==> src/rtl/nav_cmd_sequencer_pkg.sv <==
// nav_pkg: heading codes, FSM state type and heading helpers
// shared by the navigation command sequencer and its position tracker.
package nav_pkg;

    localparam logic [2:0] HDG_N = 3'b001;
    localparam logic [2:0] HDG_O = 3'b010;
    localparam logic [2:0] HDG_L = 3'b011;
    localparam logic [2:0] HDG_S = 3'b100;

    typedef enum logic [2:0] {
        ST_IDLE,
        ST_TURN,
        ST_TURN_WAIT,
        ST_MOVE,
        ST_MOVE_WAIT,
        ST_DONE
    } state_t;

    function automatic logic dir_valid(input logic [2:0] d);
        return (d == HDG_N) || (d == HDG_O) ||
               (d == HDG_L) || (d == HDG_S);
    endfunction

    // Rotation order is N -> O -> S -> L -> N
    function automatic logic [2:0] next_heading(input logic [2:0] h);
        logic [2:0] n;
        n = HDG_N;
        unique case (h)
            HDG_N:   n = HDG_O;
            HDG_O:   n = HDG_S;
            HDG_S:   n = HDG_L;
            default: n = HDG_N;
        endcase
        return n;
    endfunction

    // Position of a heading in the rotation ring
    function automatic logic [1:0] hdg_idx(input logic [2:0] h);
        logic [1:0] i;
        i = 2'd0;
        unique case (h)
            HDG_O:   i = 2'd1;
            HDG_S:   i = 2'd2;
            HDG_L:   i = 2'd3;
            default: i = 2'd0;
        endcase
        return i;
    endfunction

    // Forward-only turn count, modulo 4 by the 2-bit width
    function automatic logic [1:0] rot_distance(input logic [2:0] h,
                                                input logic [2:0] t);
        return hdg_idx(t) - hdg_idx(h);
    endfunction

endpackage

==> src/rtl/nav_cmd_sequencer_if.sv <==
// Move-request handshake between planner (master) and sequencer (slave).
// Ports: cmd_valid, cmd_dir[2:0] from master; cmd_ready from slave.
interface nav_cmd_sequencer_if;
    logic       cmd_valid;
    logic [2:0] cmd_dir;
    logic       cmd_ready;

    modport master (output cmd_valid, output cmd_dir, input cmd_ready);
    modport slave  (input cmd_valid, input cmd_dir, output cmd_ready);
endinterface

==> src/rtl/nav_pos_tracker.sv <==
// nav_pos_tracker: registered (x,y) grid position, one step per strobe
// in the current heading. Ports: clk, reset, i_heading, i_step,
// o_pos_x, o_pos_y, o_edge_hit (combinational: a step would leave the grid).
module nav_pos_tracker
    import nav_pkg::*;
#(
    parameter int GRID_W = 8,
    parameter int GRID_H = 8,
    parameter int X0     = 0,
    parameter int Y0     = 0
) (
    input  logic                      clk,
    input  logic                      reset,
    input  logic [2:0]                i_heading,
    input  logic                      i_step,
    output logic [$clog2(GRID_W)-1:0] o_pos_x,
    output logic [$clog2(GRID_H)-1:0] o_pos_y,
    output logic                      o_edge_hit
);
    localparam int XW = $clog2(GRID_W);
    localparam int YW = $clog2(GRID_H);
    localparam logic [XW-1:0] XMAX = XW'(GRID_W - 1);
    localparam logic [YW-1:0] YMAX = YW'(GRID_H - 1);

    logic [XW-1:0] r_x;
    logic [YW-1:0] r_y;

    always_comb begin
        o_edge_hit = 1'b0;
        unique case (i_heading)
            HDG_N:   o_edge_hit = (r_y == YMAX);
            HDG_S:   o_edge_hit = (r_y == '0);
            HDG_L:   o_edge_hit = (r_x == XMAX);
            HDG_O:   o_edge_hit = (r_x == '0);
            default: o_edge_hit = 1'b0;
        endcase
    end

    always_ff @(posedge clk or posedge reset) begin
        if (reset) begin
            r_x <= XW'(X0);
            r_y <= YW'(Y0);
        end else if (i_step) begin
            unique case (i_heading)
                HDG_N:   r_y <= r_y + 1'b1;
                HDG_S:   r_y <= r_y - 1'b1;
                HDG_L:   r_x <= r_x + 1'b1;
                HDG_O:   r_x <= r_x - 1'b1;
                default: ;
            endcase
        end
    end

    assign o_pos_x = r_x;
    assign o_pos_y = r_y;
endmodule

==> src/rtl/nav_cmd_sequencer.sv <==
// nav_cmd_sequencer: turns absolute move requests into girar/avancar pulses.
// Ports: clk, reset, cmd (slave handshake), girar, avancar, heading, pos_x/y,
// busy, done, blocked, err_invalid.
module nav_cmd_sequencer
    import nav_pkg::*;
#(
    parameter int GRID_W = 8,
    parameter int GRID_H = 8,
    parameter int SETTLE = 2,
    parameter int X0     = 0,
    parameter int Y0     = 0
) (
    input  logic                      clk,
    input  logic                      reset,
    nav_cmd_sequencer_if.slave        cmd,
    output logic                      girar,
    output logic                      avancar,
    output logic [2:0]                heading,
    output logic [$clog2(GRID_W)-1:0] pos_x,
    output logic [$clog2(GRID_H)-1:0] pos_y,
    output logic                      busy,
    output logic                      done,
    output logic                      blocked,
    output logic                      err_invalid
);
    state_t     r_state;
    state_t     w_nxt;
    logic [2:0] r_hdg;
    logic [2:0] r_tgt;
    logic [3:0] r_cnt;
    logic       r_blk;
    logic       r_err;
    logic       w_idle;
    logic       w_acc;
    logic       w_step;
    logic       w_edge;
    logic       w_expire;

    assign w_idle   = (r_state == ST_IDLE);
    assign w_acc    = w_idle && cmd.cmd_valid && dir_valid(cmd.cmd_dir);
    // Counter is loaded with SETTLE, so the wait lasts SETTLE cycles
    assign w_expire = (r_cnt == 4'd1);

    always_comb begin
        w_nxt  = r_state;
        w_step = 1'b0;
        unique case (r_state)
            ST_IDLE: begin
                if (w_acc)
                    w_nxt = (rot_distance(r_hdg, cmd.cmd_dir) != 2'd0)
                          ? ST_TURN : ST_MOVE;
            end
            ST_TURN: w_nxt = ST_TURN_WAIT;
            ST_TURN_WAIT: begin
                if (w_expire)
                    w_nxt = (r_hdg == r_tgt) ? ST_MOVE : ST_TURN;
            end
            ST_MOVE: begin
                if (w_edge) begin
                    w_nxt = ST_DONE;
                end else begin
                    w_step = 1'b1;
                    w_nxt  = ST_MOVE_WAIT;
                end
            end
            ST_MOVE_WAIT: if (w_expire) w_nxt = ST_DONE;
            ST_DONE:      w_nxt = ST_IDLE;
            default:      w_nxt = ST_IDLE;
        endcase
    end

    always_ff @(posedge clk or posedge reset) begin
        if (reset) begin
            r_state <= ST_IDLE;
            r_hdg   <= HDG_N;
            r_tgt   <= HDG_N;
            r_cnt   <= 4'd0;
            r_blk   <= 1'b0;
            r_err   <= 1'b0;
        end else begin
            r_state <= w_nxt;
            r_err   <= w_idle && cmd.cmd_valid && !dir_valid(cmd.cmd_dir);
            if (w_acc) begin
                r_tgt <= cmd.cmd_dir;
                r_blk <= 1'b0;
            end
            unique case (r_state)
                ST_TURN: begin
                    r_hdg <= next_heading(r_hdg);
                    r_cnt <= 4'(SETTLE);
                end
                ST_TURN_WAIT, ST_MOVE_WAIT: r_cnt <= r_cnt - 4'd1;
                ST_MOVE: begin
                    if (w_edge) r_blk <= 1'b1;
                    else        r_cnt <= 4'(SETTLE);
                end
                default: ;
            endcase
        end
    end

    // Heading equals target in MOVE, so the shadow heading drives the step
    nav_pos_tracker #(
        .GRID_W (GRID_W),
        .GRID_H (GRID_H),
        .X0     (X0),
        .Y0     (Y0)
    ) u_pos (
        .clk        (clk),
        .reset      (reset),
        .i_heading  (r_hdg),
        .i_step     (w_step),
        .o_pos_x    (pos_x),
        .o_pos_y    (pos_y),
        .o_edge_hit (w_edge)
    );

    assign cmd.cmd_ready = w_idle;
    assign busy          = !w_idle;
    assign girar         = (r_state == ST_TURN);
    assign avancar       = w_step;
    assign done          = (r_state == ST_DONE);
    assign blocked       = (r_state == ST_DONE) && r_blk;
    assign err_invalid   = r_err;
    assign heading       = r_hdg;
endmodule
==> src/flat_wrapper.sv <==
// flat-port wrapper written by rule: the top's interface ports become plain ports
module nav_cmd_sequencer_flat import nav_pkg::*;
#(
    parameter int GRID_W = 8,
    parameter int GRID_H = 8,
    parameter int SETTLE = 2,
    parameter int X0     = 0,
    parameter int Y0     = 0
)
  (clk, reset, girar, avancar, heading, pos_x, pos_y, busy, done, blocked, err_invalid, cmd_cmd_valid, cmd_cmd_dir, cmd_cmd_ready);
  nav_cmd_sequencer_if cmd_i ();
  input  logic clk;
  input  logic reset;
  output logic girar;
  output logic avancar;
  output logic [2:0] heading;
  output logic [$clog2(GRID_W)-1:0] pos_x;
  output logic [$clog2(GRID_H)-1:0] pos_y;
  output logic busy;
  output logic done;
  output logic blocked;
  output logic err_invalid;
  input wire logic [$bits(cmd_i.cmd_valid)-1:0] cmd_cmd_valid;
  input wire logic [$bits(cmd_i.cmd_dir)-1:0] cmd_cmd_dir;
  output wire logic [$bits(cmd_i.cmd_ready)-1:0] cmd_cmd_ready;
  assign cmd_i.cmd_valid = cmd_cmd_valid;
  assign cmd_i.cmd_dir = cmd_cmd_dir;
  assign cmd_cmd_ready = cmd_i.cmd_ready;
  nav_cmd_sequencer #(.GRID_W(GRID_W), .GRID_H(GRID_H), .SETTLE(SETTLE), .X0(X0), .Y0(Y0)) u_core (.clk(clk), .reset(reset), .cmd(cmd_i), .girar(girar), .avancar(avancar), .heading(heading), .pos_x(pos_x), .pos_y(pos_y), .busy(busy), .done(done), .blocked(blocked), .err_invalid(err_invalid));
endmodule
==> config.mk <==
export PLATFORM = ihp-sg13g2
export DESIGN_NAME = nav_cmd_sequencer_flat
export DESIGN_NICKNAME = d
export VERILOG_FILES = /design/src/rtl/nav_cmd_sequencer_pkg.sv /design/src/rtl/nav_cmd_sequencer_if.sv /design/src/rtl/nav_pos_tracker.sv /design/src/rtl/nav_cmd_sequencer.sv /design/src/flat_wrapper.sv
export SDC_FILE = /design/constraint.sdc
export NUM_CORES = 1
export LEC_CHECK = 0
export ABC_AREA = 1
export BUFFER_PORTS_ARGS = -buffer_cell sg13g2_buf_2
export CAP_MARGIN = 0
export CORE_MARGIN = 20
export CORE_UTILIZATION = 56
export CTS_CLUSTER_DIAMETER = 150
export CTS_CLUSTER_SIZE = 5
export DETAILED_ROUTE_END_ITERATION = 8
export GPL_ROUTABILITY_DRIVEN = 0
export PLACE_DENSITY = 0.8
export SLEW_MARGIN = 20
export SYNTH_ARGS = -nofsm -noshare
export SYNTH_HDL_FRONTEND = slang
export SYNTH_HIERARCHICAL = 1
export SYNTH_SLANG_ARGS = --single-unit
==> constraint.sdc <==
create_clock -name clk -period 1.4 [get_ports clk]
set_clock_uncertainty 0.05 [all_clocks]
set_input_delay 0.28 -clock clk [delete_from_list [all_inputs] [get_ports clk]]
set_output_delay 0.28 -clock clk [all_outputs]
set_load 0.03 [all_outputs]
==> metrics.md, run 1 <==
| Metric | Value |
|---|---|
| Run status | complete, no violations |
| Count leader, synth | nand2_1 |
| CTS Buffer Depth | 2 |
| Pwr per Cell Area | between 1000 and 1500 nW/µm² |
| Drt total wl | roughly 4200 µm |
| Final hold vios | 0 |
| Proportion of synthesized area in mux cells | less than 1% |
| Post-CTS Hold Buffers | 0 |
| Initial Utilization | between 50% and 60% |
| Final setup viols | 0 |
| Hold Crit Class | in -> reg |
| Worst path required time | around 1.1 ns |
| Largest net degree at the start of global routing | 8 |
| Simple-gate share of the synthesized area | between 30% and 40% |
| # H-tree levels | 2 |
| Max Cap Violations | 0 |
| Comb pwr share | roughly 45% |
| Die height | 104.6 µm |
| Tightest Pin Transition | ~0.26 ns |
| Die ar. | 10930 µm² |
| Clock Latency Late Sink | ~0.2 ns |
| DRT iter0 DRCs | 95 |
| Worst path bufs/invs | 2 |
| Critical path's most frequent cell | nor2_1 |
| Complex-gate fraction of the synthesized area | under 10% |
| CTS tree | built |
| Clock-pin slew on the worst setup and hold paths | roughly 0.07 ns |
| Initial antenna violation count | 0 |
| Largest delay share family, worst path | simple AND/OR/NAND/NOR gates |
| Filler cells | 190 |
| P_sw | between 0.001 and 0.0015 W |
| Critical Path Sink Type | primary output |
| Min Tclk post-route | 1.327 ns |
| First-pass GRT wire length | between 6000 and 7000 µm |
| Wire per inst | 19.75 µm |
| Max_slew headroom | between 80% and 90% |
| Top FF cell, synth | dfrbpq_1 |
| Metal3 WL | between 1500 and 2000 µm |
| Sequential cell area | around 1000 µm² |
| Startpoint types | flip-flop |
| Worst Reg-to-Reg Cells | 11 |
| Syn nets | 184 |
| Crit path max fanout | 7 |
| Setup CP Type | reg -> out |
| Sink Count | 21 |
| Synthesized area | ~2300 µm² |
| Synth Warn # | 5 |
| # Taps | 0 |
| Synthesis-to-finish area growth | 15.40% |
| Fin nets | 220 |
| Hold slack | 0.2010 ns |
| Mapped Cells | 178 |
| WHS Path Cells | 2 |
| Die W | 104.6 µm |
| Sequential share of power | 47.7% |
| Synth top area share | between 40% and 50% |
| Synthesized flop and latch total | 21 |
| LEAKAGE | around 90 nW |
| Total CTS buffers | 5 |
| Multi-input combinational cell area | 1145 µm² |
| Total number of vias | 1236 |
| Pint | between 0.0015 and 0.002 W |
| DPL Wire Length | between 3000 and 4000 µm |
| Clock root buffer | buf_2 |
| Total gr overflow | 0 |
| 1st-pass router iterations | 4 |
| Setup ws final | approximately 0.073 ns |
| Yosys cell types | 24 |
| Worst VDD drop | 13.62 mV |
| Share of cells above drive strength 1 | approximately 22% |
| Dpl ws | 0.09793 ns |
| Area after DPL | about 2600 µm² |
| Arrival time worst endpoint | 1.00 ns |
| Cell taking the most area after synthesis | dfrbpq_1 |
| Metal2 WL | 2281 µm |
| Design area | roughly 2700 µm² |
| Crit-path cells | inv_1, nor2_1, nand3_1, nor2_1, nor2_1, nand2_2, nor2_2, buf_8 |
| ANT nets after route | 0 |
| Top post-synthesis cells by count | nand2_1, inv_1, dfrbpq_1 |
| Metal4 WL post-DR | approximately 190 µm |
| Slowest stage cell on the critical path | dfrbpq_2 |
| Vias in the first global route | about 1100 |
| Max Freq | about 0.75 GHz |
| Sequential fraction of the synthesis area | between 40% and 50% |
| Net Sw Frac | ~39% |
| Tcrit/Tclk final | 94.75% |
| Xor and xnor area share after synthesis | under 10% |
| Boundary Pins | 22 |
| Critical path depth | 8 |
| Largest family of logic cells by synthesized area | simple AND/OR/NAND/NOR gates |
| Core area | about 3900 µm² |
| Clock network power share | 7.6% |
| Port-buffer cells | 21 |
| Synth top area cells | dfrbpq_1, nand2_1, inv_1 |
| Global Route Usage Sum | approximately 5.7% |
| Num rows | 16 |
| Ant. Diodes | 0 |
| Max-fanout violation count | 0 |
| Vias per cell | about 5.7 |
| Number of remaining DRC errors | 0 |
| Pins Over Slew Limit | 0 |
| CP max stage delay | around 0.24 ns |
| Mapped Avg Cell Area | 13.11 µm² |
## power by group through the flow
| stage | sequential (W) | combinational (W) | clock [W] |
|---|---|---|---|
| 2_1_floorplan | 0.00143 | 0.000779 | 0 |
| 6_report | 0.00135 | 0.00127 | 0.000215 |
| 5_1_grt | 0.00137 | 0.00141 | 0.000243 |
| 3_5_place_dp | 0.00136 | 0.00120 | 0 |
| 4_1_cts | 0.00135 | 0.00120 | 0.000218 |
| 3_3_place_gp | 0.00135 | 0.00116 | 0 |
## placed cells by master, fill, tap and decap left out
| cell | n |
|---|---|
| xor2_1 | 2 |
| a21oi_2 | 1 |
| nor2b_2 | 1 |
| buf_1 | 8 |
| nor2_2 | 2 |
| dfrbpq_1 | 17 |
| o21ai_1 | 14 |
| and2_1 | 2 |
| nand2_2 | 6 |
| nor4_1 | 1 |
| nand4_1 | 1 |
| nand3_1 | 11 |
| dfrbpq_2 | 4 |
| buf_2 | 25 |
| nand2b_1 | 2 |
| a21oi_1 | 5 |
| xnor2_1 | 6 |
| inv_4 | 3 |
| nor3_1 | 8 |
| nor2_1 | 16 |
| a22oi_1 | 3 |
| nor3_2 | 2 |
| inv_2 | 1 |
| nor2b_1 | 3 |
| inv_1 | 30 |
| buf_8 | 1 |
| nand2_1 | 39 |
| mux2_2 | 1 |
## timing repair
item	4_1_cts	5_1_grt
resized for setup	3	8
setup buffers	0	4
setup endpoints to repair	1	4
gates cloned	0	0
pin swaps	0	1
## cell families after synthesis
family | Yosys count
AO/OA/AOI/OAI | 23
XOR/XNOR | 8
buffers and inverters | 31
flip-flops | 21
multiplexers | 1
AND/OR/NAND/NOR | 94
## area by class of cell
cell class | count | share of cell area (%)
Sequential cell | 21 | 38.48
Multi-Input combinational cell | 126 | 42.52
Inverter | 31 | 6.941
Clock buffer | 5 | 1.685
Timing Repair Buffer | 29 | 9.771
Clock inverter | 3 | 0.6065
## registers in the layout, summed over array words and instances, names as in the netlist
register	flops
u_core/u_pos/o_pos_x	3
u_core/u_pos/o_pos_y	3
u_core/heading	3
u_core/r_tgt	3
u_core/r_cnt	4
u_core/r_state	3
u_core/r_blk	1
u_core/err_invalid	1
## routing by layer
layer	up-vias	share of wire, %	global-route usage, %
Metal4	0	4.5	0.1818
Metal1	653	-	-
Metal5	-	0	0
Metal2	547	54	15.86
Metal3	36	42	7.971
## through the flow
stage               total power (W)  TNS (ns)  util [%]  std cells
detailed placement         0.002555         0     65.76        203
global placement           0.002506         0     65.76        203
global route               0.003024  -0.04047     69.22        215
CTS                        0.002773         0     67.63        211
floorplan                  0.002204         0         -        178
finish                     0.002828         0     69.22        215
## worst paths after layout
check,start,end,slack (ns)
hold / removal,cmd_cmd_dir[0],u_core/r_tgt[0]$_DFFE_PP1P_,0.20
max in group asynchronous,reset,u_core/r_blk$_DFF_PP0_,0.70
setup reg to reg,u_core/heading[2]$_DFFE_PP0P_,u_core/u_pos/o_pos_x[1]$_DFFE_PP0P_,0.11
hold reg to reg,u_core/u_pos/o_pos_x[0]$_DFFE_PP0P_,u_core/u_pos/o_pos_x[0]$_DFFE_PP0P_,0.25
setup / recovery,u_core/heading[2]$_DFFE_PP0P_,avancar,0.07
min in group asynchronous,reset,u_core/r_state[1]$_DFFE_PP0P_,0.35
Note: power is estimated with default switching activity, not from simulation.
==> run 2, diff against run 1 <==
ABC_AREA = not set   (was 1)
CORE_UTILIZATION = 57   (was 56)
PLACE_DENSITY = 0.81   (was 0.8)
==> metrics.md, run 2 <==
| Metric | Value |
|---|---|
| Run status | finished with violations |
| Violated checks | negative setup slack |
| Hold Crit Class | in -> reg |
| Clock-pin slew on the worst setup and hold paths | 0.06 ns |
| Syn nets | approximately 150 |
| Arrival time worst endpoint | 1.16 ns |
| Vias per cell | a little over 6 |
| Core area | between 3000 and 4000 µm² |
| Filler cells | between 150 and 200 |
| Min Tclk post-route | roughly 1.5 ns |
| Max-fanout violation count | 0 |
| Final hold vios | 0 |
| DRT iter0 DRCs | roughly 120 |
| Largest register by flop count | u_core/r_cnt |
| Synth top area cells | dfrbpq_1, o21ai_1, xor2_1 |
| Max reg flops | 4 |
| ANT nets after route | 0 |
| Power Total | ~0.0028 W |
| Port-buffer cells | 21 |
| Num rows | 16 |
| Number of remaining DRC errors | 0 |
| Synthesis-to-finish area growth | 18.06% |
| Crit-path cells | inv_8, nor2b_2, and3_1, a21oi_2, o21ai_1, buf_2, nor3_2, buf_8 |
| Synthesized flop and latch total | 21 |
| Max Freq | between 0.6 and 0.7 GHz |
| Setup ws final | -0.08602 ns |
| Pins Over Slew Limit | 0 |
| Area after DPL | roughly 2500 µm² |
| Pint | ~0.0018 W |
| Critical Path Sink Type | primary output |
| Design area | 2787 µm² |
| Net Sw Frac | between 30% and 40% |
| Final std cells w/o fill | roughly 200 |
| Fin nets | 206 |
| P_sw | ~0.001 W |
| Largest net degree at the start of global routing | 9 |
| Die height | approximately 100 µm |
| # H-tree levels | 2 |
| Mapped Cells | about 150 |
| Boundary Pins | 22 |
| Sequential fraction of the synthesis area | between 40% and 50% |
| 1st-pass router iterations | 4 |
| Final TNS setup | -0.2144 ns |
| Startpoint types | flip-flop |
| Die ar. | roughly 11000 µm² |
| Top post-synthesis cells by count | dfrbpq_1, o21ai_1, a21oi_1, inv_1, nand2_1 |
| First-pass GRT wire length | between 7000 and 8000 µm |
| LEAKAGE | 83.91 nW |
| Wire per inst | approximately 22 µm |
| Pwr per Cell Area | roughly 1000 nW/µm² |
| Reg2reg setup slack | -0.05 ns |
| # Taps | 0 |
| Mapped Avg Cell Area | roughly 16 µm² |
| Commonest non-fill, non-tap cells in the layout | buf_2, buf_1, dfrbpq_1, inv_1, o21ai_1 |
| CTS tree | built |
| Synth Warn # | 5 |
| Total CTS buffers | 5 |
| Worst VDD drop | around 11 mV |
| Comb pwr share | 44.6% |
| Tcrit/Tclk final | 106.1% |
| Share of cells above drive strength 1 | 22.89% |
| CP max stage delay | around 0.23 ns |
| Post-CTS Hold Buffers | 0 |
| Clock network power share | around 7.5% |
| Global Route Usage Sum | a little under 6% |
| Worst reg2reg path endpoint | u_core/u_pos/o_pos_y[2]$_DFFE_PP0P_ |
| Sink Count | 21 |
| Max Cap Violations | 0 |
| Top FF cell, synth | dfrbpq_1 |
| Crit path max fanout | 5 |
| Total number of vias | roughly 1200 |
| Synth top area share | a little over two fifths |
| CP endpoint | avancar |
| Total gr overflow | 0 |
| Setup CP Type | reg -> out |
| Tightest Pin Transition | 0.2249 ns |
| Worst Reg-to-Reg Cells | 11 |
| Clock Latency Late Sink | 0.20 ns |
| Die W | 104.4 µm |
| DPL Wire Length | just over 3000 µm |
| Initial Utilization | between 60 and 70% |
| Drt total wl | approximately 4400 µm |
| Yosys cell types | 31 |
| Cell taking the most area after synthesis | dfrbpq_1 |
| Clock root buffer | buf_2 |
| Synthesized area | roughly 2400 µm² |
| Initial antenna violation count | 0 |
| Ant. Diodes | 0 |
| Vias in the first global route | around 1200 |
| CTS Buffer Depth | 2 |
| Final Util | around 72% |
| Worst path required time | about 1.1 ns |
| RSZ-0062 raised after global routing | true |
| Commonest non-fill, non-tap cell in the layout | buf_2 |
| RR Startpoint | u_core/heading[0]$_DFFE_PP1P_ |
| Final setup viols | 5 |
| Slowest stage cell on the critical path | dfrbpq_2 |
| Count leader, synth | dfrbpq_1 |
| CP startpoint | u_core/heading[0]$_DFFE_PP1P_ |
| Sequential share of power | between 40 and 50% |
| Max_slew headroom | between 90% and 100% |
| Placed cells | ~180 |
==> run 2: cell types whose count changed in the layout (fill, tap and decap cells not counted), sizes merged, moves of 3 or more <==
cell | previous run | this run
a21o | 0 | 3
a21oi | 6 | 14
buf | 34 | 55
inv | 34 | 17
nand2 | 45 | 11
nand3 | 11 | 3
nor2 | 18 | 6
nor3 | 10 | 6
nor4 | 1 | 5
xor2 | 2 | 9
==> run 2: critical path: cells and delay by family, from the launching register on <==
kind	cells	cell delay (ns)
AO/OA/AOI/OAI	2	0.16
AND/OR/NAND/NOR	3	0.31
buffers and inverters	3	0.25
flip-flops	1	0.23
==> run 2: through the flow <==
stage                     hold slack, ns  setup slack [ns]
final                             0.2083          -0.08602
after global routing              0.2026           -0.1596
after CTS                         0.2053          -0.04641
after detailed placement          0.2416           0.06029
after global placement            0.2266           0.07943
after floorplan                   0.2116          -0.03745
==> run 2: worst min path at each step <==
| stage | slack (ns) | endpoint | depth (start not counted) | start |
|---|---|---|---|---|
| after floorplan | 0.21 | u_core/r_blk$_DFF_PP0_ | 2 | u_core/r_blk$_DFF_PP0_ |
| after global placement | 0.23 | u_core/r_blk$_DFF_PP0_ | 2 | u_core/r_blk$_DFF_PP0_ |
| final | 0.21 | u_core/r_tgt[1]$_DFFE_PP0P_ | 2 | cmd_cmd_dir[2] |
| after CTS | 0.21 | u_core/r_tgt[1]$_DFFE_PP0P_ | 2 | cmd_cmd_dir[2] |
| after global routing | 0.20 | u_core/r_tgt[1]$_DFFE_PP0P_ | 2 | cmd_cmd_dir[2] |
| after detailed placement | 0.24 | u_core/u_pos/o_pos_x[2]$_DFFE_PP0P_ | 1 | u_core/u_pos/o_pos_x[2]$_DFFE_PP0P_ |
==> run 2: area by class of cell <==
type | count | area [µm²] | share of cell area [%]
clock buffers | 5 | 45.36 | 1.628
clock inverters | 3 | 16.33 | 0.5859
inverters | 14 | 88.91 | 3.190
multi-input cells | 108 | 1185 | 42.51
flip-flops and latches | 21 | 1031 | 36.98
repair buffers | 50 | 420.9 | 15.10
==> run 2: power by group through the flow <==
| stage | sequential [W] | clock (W) | combinational (W) |
|---|---|---|---|
| after floorplan | 0.00138 | 0 | 0.000852 |
| after global placement | 0.00133 | 0 | 0.00110 |
| after detailed placement | 0.00134 | 0 | 0.00114 |
| after CTS | 0.00133 | 0.000209 | 0.00121 |
| after global routing | 0.00136 | 0.000231 | 0.00135 |
| final | 0.00134 | 0.000208 | 0.00125 |
==> run 2: timing repair <==
item / in CTS / in global routing
setup endpoints to repair: 1 / 11
resized for setup: 4 / 4
pin swaps: 2 / 5
setup buffers: 16 / 4
==> run 2: logic make-up after synthesis <==
family | count (synthesis) | synth area share (%)
AND/OR/NAND/NOR | 53 | 22.29
AO/OA/AOI/OAI | 38 | 15.75
flip-flops | 21 | 43.58
buffers and inverters | 19 | 7.610
XOR/XNOR | 15 | 9.224
multiplexers | 2 | 1.537
==> run 2: per-layer routing <==
metal	GRT usage [%]	routed length (µm)	vias up	share of wire, %
Metal2	16.57	2287	545	52
Metal4	0	354	2	8.1
Metal5	0	10	-	0.23
Metal3	7.971	1733	73	40
Metal1	-	-	627	-
==> run 3, diff against run 2 <==
SETUP_SLACK_MARGIN = 0.4   (was not set)
==> metrics.md, run 3 (same netlist as run 2, synthesis figures left out) <==
| Metric | Value |
|---|---|
| Tightest Pin Transition | 0.2398 ns |
| Violated checks | negative setup slack |
| Commonest non-fill, non-tap cell in the layout | buf_1 |
| Final Util | between 80 and 90% |
| Critical path's most frequent cell | buf_1 |
| Setup ws final | -0.1807 ns |
| Max Cap Violations | 0 |
| Die W | 104.4 µm |
| Boundary Pins | 22 |
| Share of cells above drive strength 1 | 39.01% |
| Min Tclk post-route | roughly 1.6 ns |
| Area after DPL | about 2600 µm² |
| Synthesis-to-finish area growth | 43.43% |
| 1st-pass router iterations | 4 |
| Setup CP Type | reg -> reg |
| Slowest stage cell on the critical path | dfrbpq_2 |
| Final hold vios | 0 |
| Die ar. | roughly 11000 µm² |
| Power Total | between 0.003 and 0.004 W |
| Global Route Usage Sum | roughly 7.3% |
| Total CTS buffers | 5 |
| CTS Buffer Depth | 2 |
| Hold Crit Class | in -> reg |
| Core area | 3861 µm² |
| Wire per inst | just under 30 µm |
| RSZ-0062 raised after global routing | true |
| Total gr overflow | 0 |
| DPL Wire Length | approximately 3300 µm |
| Tcrit/Tclk final | 112.9% |
| ANT nets after route | 0 |
| Initial antenna violation count | 0 |
| Total number of vias | about 1500 |
| Worst VDD drop | around 9 mV |
| Critical Path Sink Type | flip-flop |
| Crit-path cells | inv_8, nor2b_2, and3_1, a21oi_2, o21ai_1, buf_2, buf_1, buf_1, buf_1, nand2_2, a221oi_1 |
| Pwr per Cell Area | around 1100 nW/µm² |
| GRT Max-Usage Layer | Metal2 |
| CP max stage delay | between 0.2 and 0.25 ns |
| LEAKAGE | roughly 66 nW |
| Pins Over Slew Limit | 0 |
| DRT iter0 DRCs | approximately 160 |
| Num rows | 16 |
| Largest net degree at the start of global routing | 9 |
| Clock root buffer | buf_2 |
| Number of remaining DRC errors | 0 |
| Port-buffer cells | 21 |
| Fin nets | about 230 |
| Drt total wl | approximately 6600 µm |
| Multi-input combinational cell area | between 1000 and 1500 µm² |
| # H-tree levels | 2 |
| First-pass GRT wire length | between 8000 and 9000 µm |
| Run status | finished with violations |
| CTS tree | built |
| Vias per cell | approximately 6.6 |
| # Taps | 0 |
| Arrival time worst endpoint | 1.60 ns |
| Sink Count | 21 |
| Final setup viols | 11 |
| Max Freq | around 0.63 GHz |
| Grt Metal2 use | 21.00% |
| Design area | ~3400 µm² |
| Clock Latency Late Sink | 0.22 ns |
| Clock-pin slew on the worst setup and hold paths | roughly 0.07 ns |
| Die height | between 100 and 150 µm |
| Sequential cell area | 1040 µm² |
| Worst path required time | ~1.4 ns |
| Max reg flops | 4 |
| Max-fanout violation count | 0 |
| Metal3 Use GR | about a tenth |
| Final TNS setup | -1.161 ns |
| Commonest non-fill, non-tap cells in the layout | buf_1, buf_2, o21ai_1, dfrbpq_1, inv_1 |
| Crit path max fanout | 4 |
| Metal4 usage | less than 1% |
| Ant. Diodes | 0 |
| Vias in the first global route | ~1300 |
| Initial Utilization | between 60% and 70% |
| Largest register by flop count | u_core/r_cnt |
| Filler cells | between 100 and 150 |
| Max_slew headroom | about 90% |
| Startpoint types | flip-flop |
run 3: per-stage QoR:
step | setup slack, ns | hold slack, ns | instances
global route | -0.2426 | 0.1811 | 223
CTS | -0.004664 | 0.1858 | 213
finish | -0.1807 | 0.1858 | 223
detailed placement | 0.01067 | 0.2542 | 176
floorplan | -0.03735 | 0.2114 | 148
global placement | 0.05209 | 0.2285 | 176
run 3: report_power, final:
part | internal, W | switching, W
Clock | 0.0000777 | 0.000139
Combinational | 0.00102 | 0.00100
Sequential | 0.00116 | 0.000194
run 3: layout make-up:
cell class              instances  share of cell area [%]
inverters                      14                   2.840
flip-flops and latches         21                   30.71
multi-input cells             108                   37.57
clock inverters                 3                  0.4823
repair buffers                 72                   27.06
clock buffers                   5                   1.340
run 3: worst max-delay path: cells and delay by family, from the launching register on:
family / cells / cell delay [ns]
compound gates: 3 / 0.44
simple gates: 3 / 0.31
buf+inv: 5 / 0.41
flops: 1 / 0.23
run 3: what timing repair did:
action	4_1_cts	5_1_grt
setup buffers	29	10
endpoints found under the hold margin	0	0
hold buffers	0	0
setup endpoints to repair	26	31
pin swaps	13	8
resized for setup	54	14
run 3: final timing paths:
kind	from	to	slack, ns	cells after the start
setup / recovery	u_core/heading[0]$_DFFE_PP1P_	u_core/r_state[0]$_DFFE_PP0P_	-0.18	11
hold / removal	cmd_cmd_dir[2]	u_core/r_tgt[1]$_DFFE_PP0P_	0.19	2
setup reg to reg	u_core/heading[0]$_DFFE_PP1P_	u_core/r_state[0]$_DFFE_PP0P_	-0.18	11
hold reg to reg	u_core/r_blk$_DFF_PP0_	u_core/r_blk$_DFF_PP0_	0.27	2
max in group asynchronous	reset	u_core/r_cnt[0]$_DFFE_PP0P_	0.69	3
min in group asynchronous	reset	u_core/u_pos/o_pos_y[0]$_DFFE_PP0P_	0.37	2
run 3: per-layer routing:
layer	wire length [µm]	vias to the layer above
Metal5	0	-
Metal4	893	0
Metal3	2437	110
Metal2	3269	686
Metal1	-	672
